--- config.mk ---
export PLATFORM = ihp-sg13g2
export DESIGN_NAME = composite_video_gen
export DESIGN_NICKNAME = d
export VERILOG_FILES = /design/src/rtl/composite_video_gen.sv
export SDC_FILE = /design/constraint.sdc
export NUM_CORES = 1
export LEC_CHECK = 0
export BUFFER_PORTS_ARGS = -buffer_cell sg13g2_buf_2
export CAP_MARGIN = 15
export CORE_MARGIN = 24
export CORE_UTILIZATION = 60
export CTS_CLUSTER_SIZE = 7
export DETAILED_ROUTE_END_ITERATION = 16
export PLACE_DENSITY = 0.84
export RECOVER_POWER = 50
export SLEW_MARGIN = 15
export SYNTH_ARGS = -nofsm -noshare
export SYNTH_HDL_FRONTEND = slang
export SYNTH_SLANG_ARGS = --single-unit
export TNS_END_PERCENT = 5
--- constraint.sdc ---
create_clock -name clk -period 2.6 [get_ports clk]
set_input_delay 0.26 -clock clk [delete_from_list [all_inputs] [get_ports clk]]
set_output_delay 0.26 -clock clk [all_outputs]
set_load 0.02 [all_outputs]
--- src/rtl/composite_video_gen.sv ---
// composite_video_gen: monochrome composite-video timing and 4-bit DAC level generator
module composite_video_gen #(
    parameter int H_TOTAL     = 1024,
    parameter int H_SYNC      = 75,
    parameter int H_ACT_START = 150,
    parameter int H_ACTIVE    = 832,
    parameter int V_TOTAL     = 262,
    parameter int V_SYNC      = 3,
    parameter int V_ACT_START = 20,
    parameter int V_ACTIVE    = 240,
    parameter int LEVEL_SYNC  = 0,
    parameter int LEVEL_BLACK = 4
) (
    input  logic       clk,
    input  logic       reset,
    input  logic [1:0] luma,
    output logic       pixel_req,
    output logic [9:0] pixel_x,
    output logic [8:0] pixel_y,
    output logic [3:0] vdac_out,
    output logic       line_start,
    output logic       frame_start
);
    localparam logic [10:0] HT1  = 11'(H_TOTAL - 1);
    localparam logic [10:0] HS   = 11'(H_SYNC);
    localparam logic [10:0] HSER = 11'(H_TOTAL - H_SYNC);
    localparam logic [10:0] HA0  = 11'(H_ACT_START);
    localparam logic [10:0] HA1  = 11'(H_ACT_START + H_ACTIVE);
    localparam logic [9:0]  VT1  = 10'(V_TOTAL - 1);
    localparam logic [9:0]  VS   = 10'(V_SYNC);
    localparam logic [9:0]  VA0  = 10'(V_ACT_START);
    localparam logic [9:0]  VA1  = 10'(V_ACT_START + V_ACTIVE);
    localparam logic [3:0]  LS   = 4'(LEVEL_SYNC);
    localparam logic [3:0]  LB   = 4'(LEVEL_BLACK);

    logic [9:0]  h;
    logic [8:0]  v;
    logic [10:0] hx;
    logic [10:0] h2;
    logic [9:0]  vx;
    logic        v_act;
    logic        h_act;
    logic        h2_act;
    logic [3:0]  level;

    assign hx     = {1'b0, h};
    assign h2     = hx + 11'd2;
    assign vx     = {1'b0, v};
    assign v_act  = vx >= VA0 && vx < VA1;
    assign h_act  = hx >= HA0 && hx < HA1;
    assign h2_act = h2 >= HA0 && h2 < HA1;

    // Region priority: vsync line (with serration), hsync, active pixel, black
    always_comb begin
        level = vx < VS ? (hx < HSER ? LS : LB) :
                hx < HS ? LS :
                (h_act && v_act) ? LB + {2'b00, luma} * 4'd3 : LB;
    end

    // Line/frame counters; h wraps every line, v advances on the h wrap
    always_ff @(posedge clk) begin
        if (reset) begin
            h <= '0;
            v <= '0;
        end else begin
            h <= hx == HT1 ? '0 : h + 10'd1;
            if (hx == HT1) v <= vx == VT1 ? '0 : v + 9'd1;
        end
    end

    // Request is issued one counter step early so luma arrives in time for its pixel;
    // the active window never reaches the line end, so h+2 never crosses a line wrap
    always_ff @(posedge clk) begin
        if (reset) begin
            pixel_req <= 1'b0;
            pixel_x   <= '0;
            pixel_y   <= '0;
        end else begin
            pixel_req <= h2_act && v_act;
            if (h2_act && v_act) begin
                pixel_x <= 10'(h2 - HA0);
                pixel_y <= 9'(vx - VA0);
            end
        end
    end

    // DAC level and line/frame markers registered together for the current counter
    always_ff @(posedge clk) begin
        if (reset) begin
            vdac_out    <= LB;
            line_start  <= 1'b0;
            frame_start <= 1'b0;
        end else begin
            vdac_out    <= level;
            line_start  <= h == '0;
            frame_start <= h == '0 && v == '0;
        end
    end
endmodule

==> results of run 1 <==
## per-layer routing
metal | vias to the layer above | global-route usage [%] | part of all wire (%)
Metal1 | 1055 | - | -
Metal2 | 836 | 15.0 | 52
Metal3 | 61 | 8.61 | 43
Metal4 | 0 | 0.207 | 4.9
Metal5 | - | 0 | 0
## synth_stat cells, drive strengths merged
master and n:
a21o 4, a21oi 10, a221oi 1, a22oi 2
and2 8, and3 3, and4 5, buf 17
dfrbpq 45, inv 12, mux2 12, nand2 17
nand2b 1, nand3 9, nand3b 3, nand4 10
nor2 26, nor2b 20, nor3 12, nor4 5
o21ai 15, or2 4, tiehi 1, xnor2 14
xor2 8
## layout make-up
cell class,count,area (um2)
Sequential cell,45,2200
Fill cell,361,2070
Multi-Input combinational cell,189,1980
Timing Repair Buffer,48,354
Tie cell,45,327
Clock buffer,9,131
Inverter,12,65.3
Clock inverter,3,16.3
## registers in the layout, summed over array words and instances, names as in the netlist
register / flops
h: 10
pixel_x: 10
pixel_y: 9
v: 9
vdac_out: 4
frame_start: 1
line_start: 1
pixel_req: 1
## worst max-delay path by stage
stage	start	endpoint	slack (ns)	depth (start not counted)
2_1_floorplan	h[3]$_SDFF_PP0_	pixel_y[5]$_SDFFE_PP0P_	1.36	9
3_3_place_gp	v[4]$_SDFFE_PP0P_	pixel_x[3]$_SDFFE_PP0P_	1.14	6
3_5_place_dp	v[2]$_SDFFE_PP0P_	pixel_x[3]$_SDFFE_PP0P_	1.09	7
4_1_cts	v[2]$_SDFFE_PP0P_	pixel_x[3]$_SDFFE_PP0P_	1.07	7
5_1_grt	v[2]$_SDFFE_PP0P_	pixel_x[4]$_SDFFE_PP0P_	0.90	7
6_report	v[2]$_SDFFE_PP0P_	pixel_x[3]$_SDFFE_PP0P_	1.06	7
## where the power goes
group	internal (mW)	switching, mW
registers	0.942	0.00416
clock network	0.131	0.143
logic	0.0123	0.0279
## worst max-delay path: stages, from the launching register on
cell      delay [ns]
dfrbpq_1        0.21
buf_1           0.12
nor2_1          0.17
nand3_1         0.12
a22oi_1         0.16
and2_1          0.22
buf_1           0.23
mux2_1          0.20
## cell families (layout without fill, tap and decap cells)
kind of cell	Yosys count	in the layout
AND/OR/NAND/NOR	123	123
flip-flops	45	45
AO/OA/AOI/OAI	32	32
buffers and inverters	29	72
XOR/XNOR	22	22
multiplexers	12	12
other	1	45
==> run metrics, run 1 <==
DP HPWL=about 5700 um; largest family of logic cells by synthesized area=simple AND/OR/NAND/NOR gates; final setup vio count=0; CTS resizes=0; post-CTS setup buffers=0; Critical Path Fanout Max=8; Worst R2R Path Depth=7; Cells after DPL=between 300 and 400; hold depth=2; TritonCTS clock tree=done; fraction of layout cells with a size suffix above 1=about 4%; CTS Sinks=45; clock root cell=buf_4; antenna violations before repair=0; simple-gate share of the synthesized area=between 20% and 30%; Post-route DRC=0; crit path kind=reg2reg; GRT overflow=0; Min-Delay Path Class=in2reg; worst relative slew slack=~86%; fmax=roughly 0.65 GHz; Routed WL=7080 um; via count=between 1.5k and 2k; total length of routed Metal3 wires=between 3000 and 4000 um; post-synthesis sequential element count=45; Hold Worst Slack=0.203 ns; max-fanout violation count=0; Least-Margin Pin Slew=~0.35 ns; Pwr Total=~1.3 mW; ANT cells=0; Metal4 wire len=346 um; status=completed; Slew Viols, Final=0; RSZ-0062 raised after global routing=no; row cnt=22; Final #Nets=354; post-synthesis mux area share=under 10%; post-layout util=between 70% and 80%; xor/xnor share of the synthesized area=7.14%; H-tree lvl count=3; R2R setup slack=1.06 ns; hold path start=luma[0]; first-pass GRT wire length=11700 um; Post-DRT Antenna Nets=0; Synth top area share=between 40 and 50%; # IOs=30; synthesized instance count=264; VDD IR-drop max=roughly 0.0019 V; complex-gate fraction of the synthesized area=roughly 7%; Synth warnings=1; CP Launch Type=flip-flop; most frequent cells in the layout=45 x dfrbpq_1, 45 x tiehi, 45 x buf_1; hold buffer count at cts=0; placed cell area=~0.005 mm2; Num CTS Buffers=9; Max Cap Viol=0; post-synth top area cell=dfrbpq_1; largest net degree at the start of global routing=9; final hold violation count=0; Max Root-Sink Buffers=2; Netlist cell types=32; fin cells=~350; Placer Congestion=slightly above 0.5; Final WS setup=1.06 ns; chip width=134 um; Syn Std Cell Area=about 0.0045 mm2; Clk pin slew, worst setup/hold paths=0.05 ns; FF-to-FF End=pixel_x[3]$_SDFFE_PP0P_; Initial Util=a little over three fifths; clk_skew=between 0.006 and 0.007 ns; Arr. time, crit path=between 1.5 and 2 ns; Metal2 wire length=approximately 3700 um; CP endpoint kind=flip-flop; register area share after synthesis=between 40% and 50%; PwrDens=around 250 mW/mm2; Hold EP=vdac_out[0]$_SDFF_PP0_; Worst Path Required=~2.7 ns; Tap Cells=0; vias in the first global route=1991; routed vias/inst=5.56; Avg Synthesized Cell Area=around 17 um2; Die Area=between 0.015 and 0.02 mm2; drt wl/cell=a little over 20 um; final instance area=0.00507 mm2; DRT iter0 DRCs=160; Final min period=~1.5 ns; Layout area overhead=13.4%; Area contributors post-synth=dfrbpq_1 49%, mux2_1 4.9%, xnor2_1 4.5%; PortBufs=29; total leakage power=approximately 150 nW; Core Area=between 0.007 and 0.008 mm2; chip height=around 130 um; First-pass DRT Iterations=4; pre-CTS setup slack=1.09 ns; Final TNS setup=0 ns; fin crit share=roughly 59%; worst skew pair latency=between 0.2 and 0.25 ns; Crit Reg-Reg Startpoint=v[2]$_SDFFE_PP0P_; Total GRT Usage=under 10%
Note: power is estimated with default switching activity, not from simulation.
==> run 2, diff against run 1 <==
--- a/config.mk
+++ b/config.mk
@@ -8,10 +8,10 @@
 export BUFFER_PORTS_ARGS = -buffer_cell sg13g2_buf_2
 export CAP_MARGIN = 15
 export CORE_MARGIN = 24
-export CORE_UTILIZATION = 60
+export CORE_UTILIZATION = 53
 export CTS_CLUSTER_SIZE = 7
 export DETAILED_ROUTE_END_ITERATION = 16
-export PLACE_DENSITY = 0.84
+export PLACE_DENSITY = 0.78
 export RECOVER_POWER = 50
 export SLEW_MARGIN = 15
 export SYNTH_ARGS = -nofsm -noshare
==> constraint.sdc (replaced) <==
create_clock -name clk -period 1.24 [get_ports clk]
set_input_delay 0.124 -clock clk [delete_from_list [all_inputs] [get_ports clk]]
set_output_delay 0.124 -clock clk [all_outputs]
set_load 0.02 [all_outputs]
==> run metrics, run 2 (synthesized netlist as in run 1, its figures left out) <==
Arr. time, crit path=1.32 ns (-0.33 ns); Post-DRT Antenna Nets=0 (unchanged); TritonCTS clock tree=done; area of the multi-input gates=0.00199 mm2 (+0.73%); Post-route DRC=0 (unchanged); Crit path buffers/inverters=2 (unchanged); Final TNS setup=0 ns (unchanged); DP HPWL=6220 um (+9.0%); Num CTS Buffers=9 (unchanged); VDD IR-drop max=0.00535 V (+180%); clock root cell=buf_4; Flop pwr share=74.8% (-0.3 points); crit path kind=reg2reg; CP Launch Type=flip-flop; post-layout util=67.0% (-4.0 points); CP delay by family, top=simple AND/OR/NAND/NOR gates; routed vias/inst=5.50 (-1.1%); Final #Nets=381 (+7.6%); largest net degree at the start of global routing=9 (unchanged); total leakage power=185 nW (+26%); Final min period=1.21 ns (-0.338 ns); worst skew pair latency=0.23 ns (about the same); GRT overflow=0 (unchanged); RSZ-0062 raised after global routing=yes; status=completed; PwrDens=497 mW/mm2 (+100%); Worst Path Required=1.35 ns (-1.36 ns); # IOs=30 (unchanged); via count=2080 (+6.6%); total length of routed Metal3 wires=3380 um (+11%); Initial Util=56.1% (-6.5 points); Comb power frac=3.4% (+0.2 points); most common library cell in the layout ignoring fill and taps=buf_1; Clk network pwr share=21.9% (+0.2 points); final setup vio count=0 (unchanged); final hold violation count=0 (unchanged); fraction of layout cells with a size suffix above 1=10.3% (+6.3 points); fin cells=378 (+7.7%); chip height=140 um (+4.1%); Pwr Total=2.65 mW (+110%); H-tree lvl count=3 (unchanged); PortBufs=29 (unchanged); Critical Path Fanout Max=6 (-2); Placer Congestion=0.521 (+1.9%); Core Area=0.00797 mm2 (+12%); max-fanout violation count=0 (unchanged); biggest regs=h x10, pixel_x x10; Net Switching=0.375 mW (+110%); row cnt=23 (+4.5%); sw frac=14.1% (+0.24 points); Least-Margin Pin Slew=0.249 ns (-0.100 ns); FILL cells=407 (+13%); Max Cap Viol=0 (unchanged); fmax=0.828 GHz (+28%); Int Pwr=2.28 mW (+110%); most frequent cells in the layout=60 x buf_1, 45 x tiehi, 35 x dfrbpq_1; Max stage delay on crit path=0.22 ns (about the same); Cells after DPL=363 (+7.1%); Routed WL=7770 um (+9.7%); Slew Viols, Final=0 (unchanged); CP endpoint kind=flip-flop; Crit-path slowest cell=dfrbpq_2; Metal4 wire len=324 um (-6.4%); Total GRT Usage=5.92% (+0.17 points); antenna violations before repair=0 (unchanged); Max Root-Sink Buffers=2 (unchanged); ANT cells=0 (unchanged); Metal2 wire length=4060 um (+10%); clk_skew=0.00650 ns (-0.000348 ns); Tap Cells=0 (unchanged); Die Area=0.0196 mm2 (+8.4%); CTS Sinks=45 (unchanged); vias in the first global route=2156 (+8.3%); critical-path cell list=nand4_1, buf_2, nor3_2, buf_1, nand3_1, xor2_1, nor2_1; chip width=140 um (+4.1%); drt wl/cell=20.5 um (+1.9%); Min-Delay Path Class=in2reg; DRT iter0 DRCs=101 (-37%); Clk pin slew, worst setup/hold paths=0.05 ns (about the same); fin crit share=97.3% (+38 points); worst relative slew slack=90.1% (+4.0 points); first-pass GRT wire length=13000 um (+12%); storage element area=0.00222 mm2 (+0.82%); Layout area overhead=19.3%; First-pass DRT Iterations=4 (unchanged)
==> run 2: worst paths after layout <==
check / end / cells past startpoint / slack (ns) / from
setup reg to reg: v[6]$_SDFFE_PP0P_ / 7 / 0.03 / h[3]$_SDFF_PP0_
hold reg to reg: pixel_x[7]$_SDFFE_PP0P_ / 2 / 0.30 / pixel_x[7]$_SDFFE_PP0P_
hold / removal: h[5]$_SDFF_PP0_ / 2 / 0.06 / reset
setup / recovery: v[6]$_SDFFE_PP0P_ / 7 / 0.03 / h[3]$_SDFF_PP0_
==> run 2: timing repair <==
action                     CTS  global route
setup endpoints to repair    6            29
gates resized for setup      3            17
hold buffers                 0             0
setup buffers                0             3
hold endpoints to repair     0             0
pin swaps                    0             7
==> run 2: worst register-to-register path: stages, from the launching register on <==
cell,delay (ns)
dfrbpq_2,0.22
nand4_1,0.15
buf_2,0.13
nor3_2,0.20
buf_1,0.12
nand3_1,0.10
xor2_1,0.12
nor2_1,0.05
==> run 2: per-layer routing <==
metal | GRT usage (%) | vias to the layer above | share of wire [%]
Metal3 | 9.40 | 49 | 44
Metal4 | 0.377 | 0 | 4.2
Metal5 | 0 | - | 0
Metal1 | - | 1116 | -
Metal2 | 14.5 | 915 | 52
==> run 2: area by class of cell <==
class	instances	area share, %
multi-input combinational	189	37.3
clock inverter	3	0.306
inverter	12	1.22
timing repair buffer	75	11.0
sequential	45	41.6
tie	45	6.12
clock buffer	9	2.45
==> run 2: power by group through the flow <==
stage	Combinational (mW)	Clock, mW	Sequential [mW]
6_report	0.0889	0.580	1.98
5_1_grt	0.102	0.653	1.98
4_1_cts	0.0893	0.599	1.98
3_5_place_dp	0.0887	0	2.01
3_3_place_gp	0.0876	0	2.01
2_1_floorplan	0.0593	0	2.01
==> run 2: through the flow <==
stage	setup WS, ns	hold WS, ns	cell area, um2
global route	-0.0664	0.0490	5340
global placement	0.0342	0.272	5160
floorplan	-0.00499	0.211	4790
finish	0.0329	0.0577	5340
CTS	0.00352	0.0539	5310
detailed placement	-0.0176	0.291	5160
==> run 3, diff against run 2 <==
--- a/config.mk
+++ b/config.mk
@@ -11,7 +11,7 @@
 export CORE_UTILIZATION = 53
 export CTS_CLUSTER_SIZE = 7
 export DETAILED_ROUTE_END_ITERATION = 16
-export PLACE_DENSITY = 0.78
+export PLACE_DENSITY_LB_ADDON = 0.08
 export RECOVER_POWER = 50
 export SLEW_MARGIN = 15
 export SYNTH_ARGS = -nofsm -noshare
==> run metrics, run 3 (synthesized netlist as in run 1, its figures left out) <==
Tap Cells=0 (unchanged); fmax=0.851 GHz (+2.8%); Num CTS Buffers=9 (unchanged); final setup vio count=0 (unchanged); Final #Nets=382 (+0.26%); PwrDens=496 mW/mm2 (-0.25%); Net Switching=0.378 mW (+0.92%); fin cells=379 (+0.26%); Die Area=0.0196 mm2 (unchanged); crit path kind=reg2reg; Arr. time, crit path=1.28 ns (-0.04 ns); most common library cell in the layout ignoring fill and taps=buf_1; via count=1989 (-4.4%); Worst R2R Path Depth=6 (-1); Flop pwr share=74.6% (-0.2 points); # IOs=30 (unchanged); FILL cells=418 (+2.7%); Cells after DPL=363 (unchanged); antenna violations before repair=0 (unchanged); Max Cap Viol=0 (unchanged); Total GRT Usage=5.72% (-0.20 points); Max Root-Sink Buffers=2 (unchanged); biggest regs=h x10, pixel_x x10; VDD IR-drop max=0.00413 V (-23%); TritonCTS clock tree=done; worst skew pair latency=0.23 ns (about the same); chip height=140 um (unchanged); uppermost routed layer=Metal4; DRT iter0 DRCs=103 (+2.0%); sw frac=14.2% (+0.11 points); PortBufs=29 (unchanged); status=completed; max-fanout violation count=0 (unchanged); most frequent cells in the layout=66 x buf_1, 45 x tiehi, 36 x dfrbpq_1; clock root cell=buf_4; Clk pin slew, worst setup/hold paths=0.04 ns (about the same); R2R setup slack=0.07 ns (+0.03 ns); first-pass GRT wire length=12800 um (-1.9%); drt wl/cell=20.2 um (-1.4%); Placer Congestion=0.504 (-3.3%); DP HPWL=6260 um (+0.72%); Core Area=0.00797 mm2 (unchanged); total length of routed Metal3 wires=3380 um (about the same); Slew Viols, Final=0 (unchanged); pre-CTS setup slack=0.00179 ns (+0.0194 ns); total leakage power=184 nW (-0.64%); Clk network pwr share=21.9% (about the same); Post-DRT Antenna Nets=0 (unchanged); CP endpoint kind=flip-flop; hold buffer count at cts=0 (unchanged); ANT cells=0 (unchanged); Int Pwr=2.28 mW (about the same); largest net degree at the start of global routing=9 (unchanged); hold depth=2 (unchanged); clk_skew=0.00450 ns (-0.00200 ns); Hold Worst Slack=0.0619 ns (+0.00425 ns); RSZ-0062 raised after global routing=yes; FF-to-FF End=v[8]$_SDFFE_PP0P_; Initial Util=56.1% (unchanged); routed vias/inst=5.25 (-4.6%); Final WS setup=0.0656 ns (+0.0326 ns); Worst Path Required=1.34 ns (about the same); post-layout util=67.3% (+0.27 points); Post-route DRC=0 (unchanged); Layout area overhead=19.8%; row cnt=23 (unchanged); worst relative slew slack=91.0% (+0.99 points); Crit Reg-Reg Startpoint=h[7]$_SDFF_PP0_; CP Launch Type=flip-flop; Worst Setup EP=v[8]$_SDFFE_PP0P_; Comb power frac=3.4% (about the same); Metal2 wire length=4170 um (+2.6%); Routed WL=7670 um (-1.2%); Least-Margin Pin Slew=0.225 ns (-0.0249 ns); Final min period=1.17 ns (-0.0326 ns); worst setup path startpoint=h[7]$_SDFF_PP0_; vias in the first global route=2138 (-0.83%); final hold violation count=0 (unchanged); CTS Sinks=45 (unchanged); GRT overflow=0 (unchanged); fraction of layout cells with a size suffix above 1=9.23% (-1.1 points); H-tree lvl count=3 (unchanged); First-pass DRT Iterations=4 (unchanged); chip width=140 um (unchanged); Critical Path Fanout Max=6 (unchanged); fin crit share=94.7% (-2.6 points); Metal4 wire len=129 um (-60%); Min-Delay Path Class=in2reg
run 3: cell types whose count changed in the layout (fill, tap and decap cells not counted), moves of 2 or more:
cell,delta
buf_1,+6
buf_2,-6
nor4_1,-2
nor4_2,+2
run 3: worst max-delay path: stages (launching register included):
cell	delay, ns
dfrbpq_1	0.24
nand4_1	0.21
nor4_2	0.19
buf_2	0.12
nand3_1	0.09
xor2_1	0.12
nor2_1	0.08
run 3: per-stage QoR:
stage / instance area, um2 / total power, mW / TNS, ns
finish: 5360 / 2.66 / 0
detailed placement: 5170 / 2.10 / 0
floorplan: 4790 / 2.07 / -0.0198
global route: 5360 / 2.75 / -0.0311
global placement: 5170 / 2.10 / 0
CTS: 5330 / 2.68 / -0.00511
run 3: routing by layer:
layer / vias to the layer above / GRT usage (%)
Metal1: 1112 / -
Metal2: 846 / 14.3
Metal3: 31 / 9.16
Metal4: 0 / 0.0236
Metal5: - / 0
run 3: worst min path at each step:
stage / from / slack [ns] / end
3_5_place_dp: pixel_y[8]$_SDFFE_PP0P_ / 0.27 / pixel_y[8]$_SDFFE_PP0P_
3_3_place_gp: pixel_y[8]$_SDFFE_PP0P_ / 0.28 / pixel_y[8]$_SDFFE_PP0P_
5_1_grt: luma[1] / 0.04 / vdac_out[3]$_SDFF_PP0_
6_report: luma[1] / 0.06 / vdac_out[3]$_SDFF_PP0_
4_1_cts: luma[1] / 0.05 / vdac_out[3]$_SDFF_PP0_
2_1_floorplan: luma[0] / 0.21 / vdac_out[0]$_SDFF_PP0_
run 3: area by class of cell:
cell class | instances | area, um2 | share of cell area, %
Sequential cell | 45 | 2220 | 41.4
Multi-Input combinational cell | 189 | 2010 | 37.5
Timing Repair Buffer | 76 | 590 | 11.0
Tie cell | 45 | 327 | 6.09
Clock buffer | 9 | 131 | 2.44
Inverter | 12 | 65.3 | 1.22
Clock inverter | 3 | 16.3 | 0.305
run 3: repair_timing:
action,in CTS,in global routing
cloned,0,0
pin swaps,0,5
resized for setup,2,17
setup endpoints to repair,2,28
setup buffers,0,4
run 3: power by group through the flow:
stage	sequential, mW	clock (mW)	combinational, mW
CTS	1.98	0.607	0.0897
detailed placement	2.01	0	0.0895
floorplan	2.01	0	0.0593
global placement	2.01	0	0.0895
finish	1.98	0.583	0.0909
global route	1.98	0.664	0.105
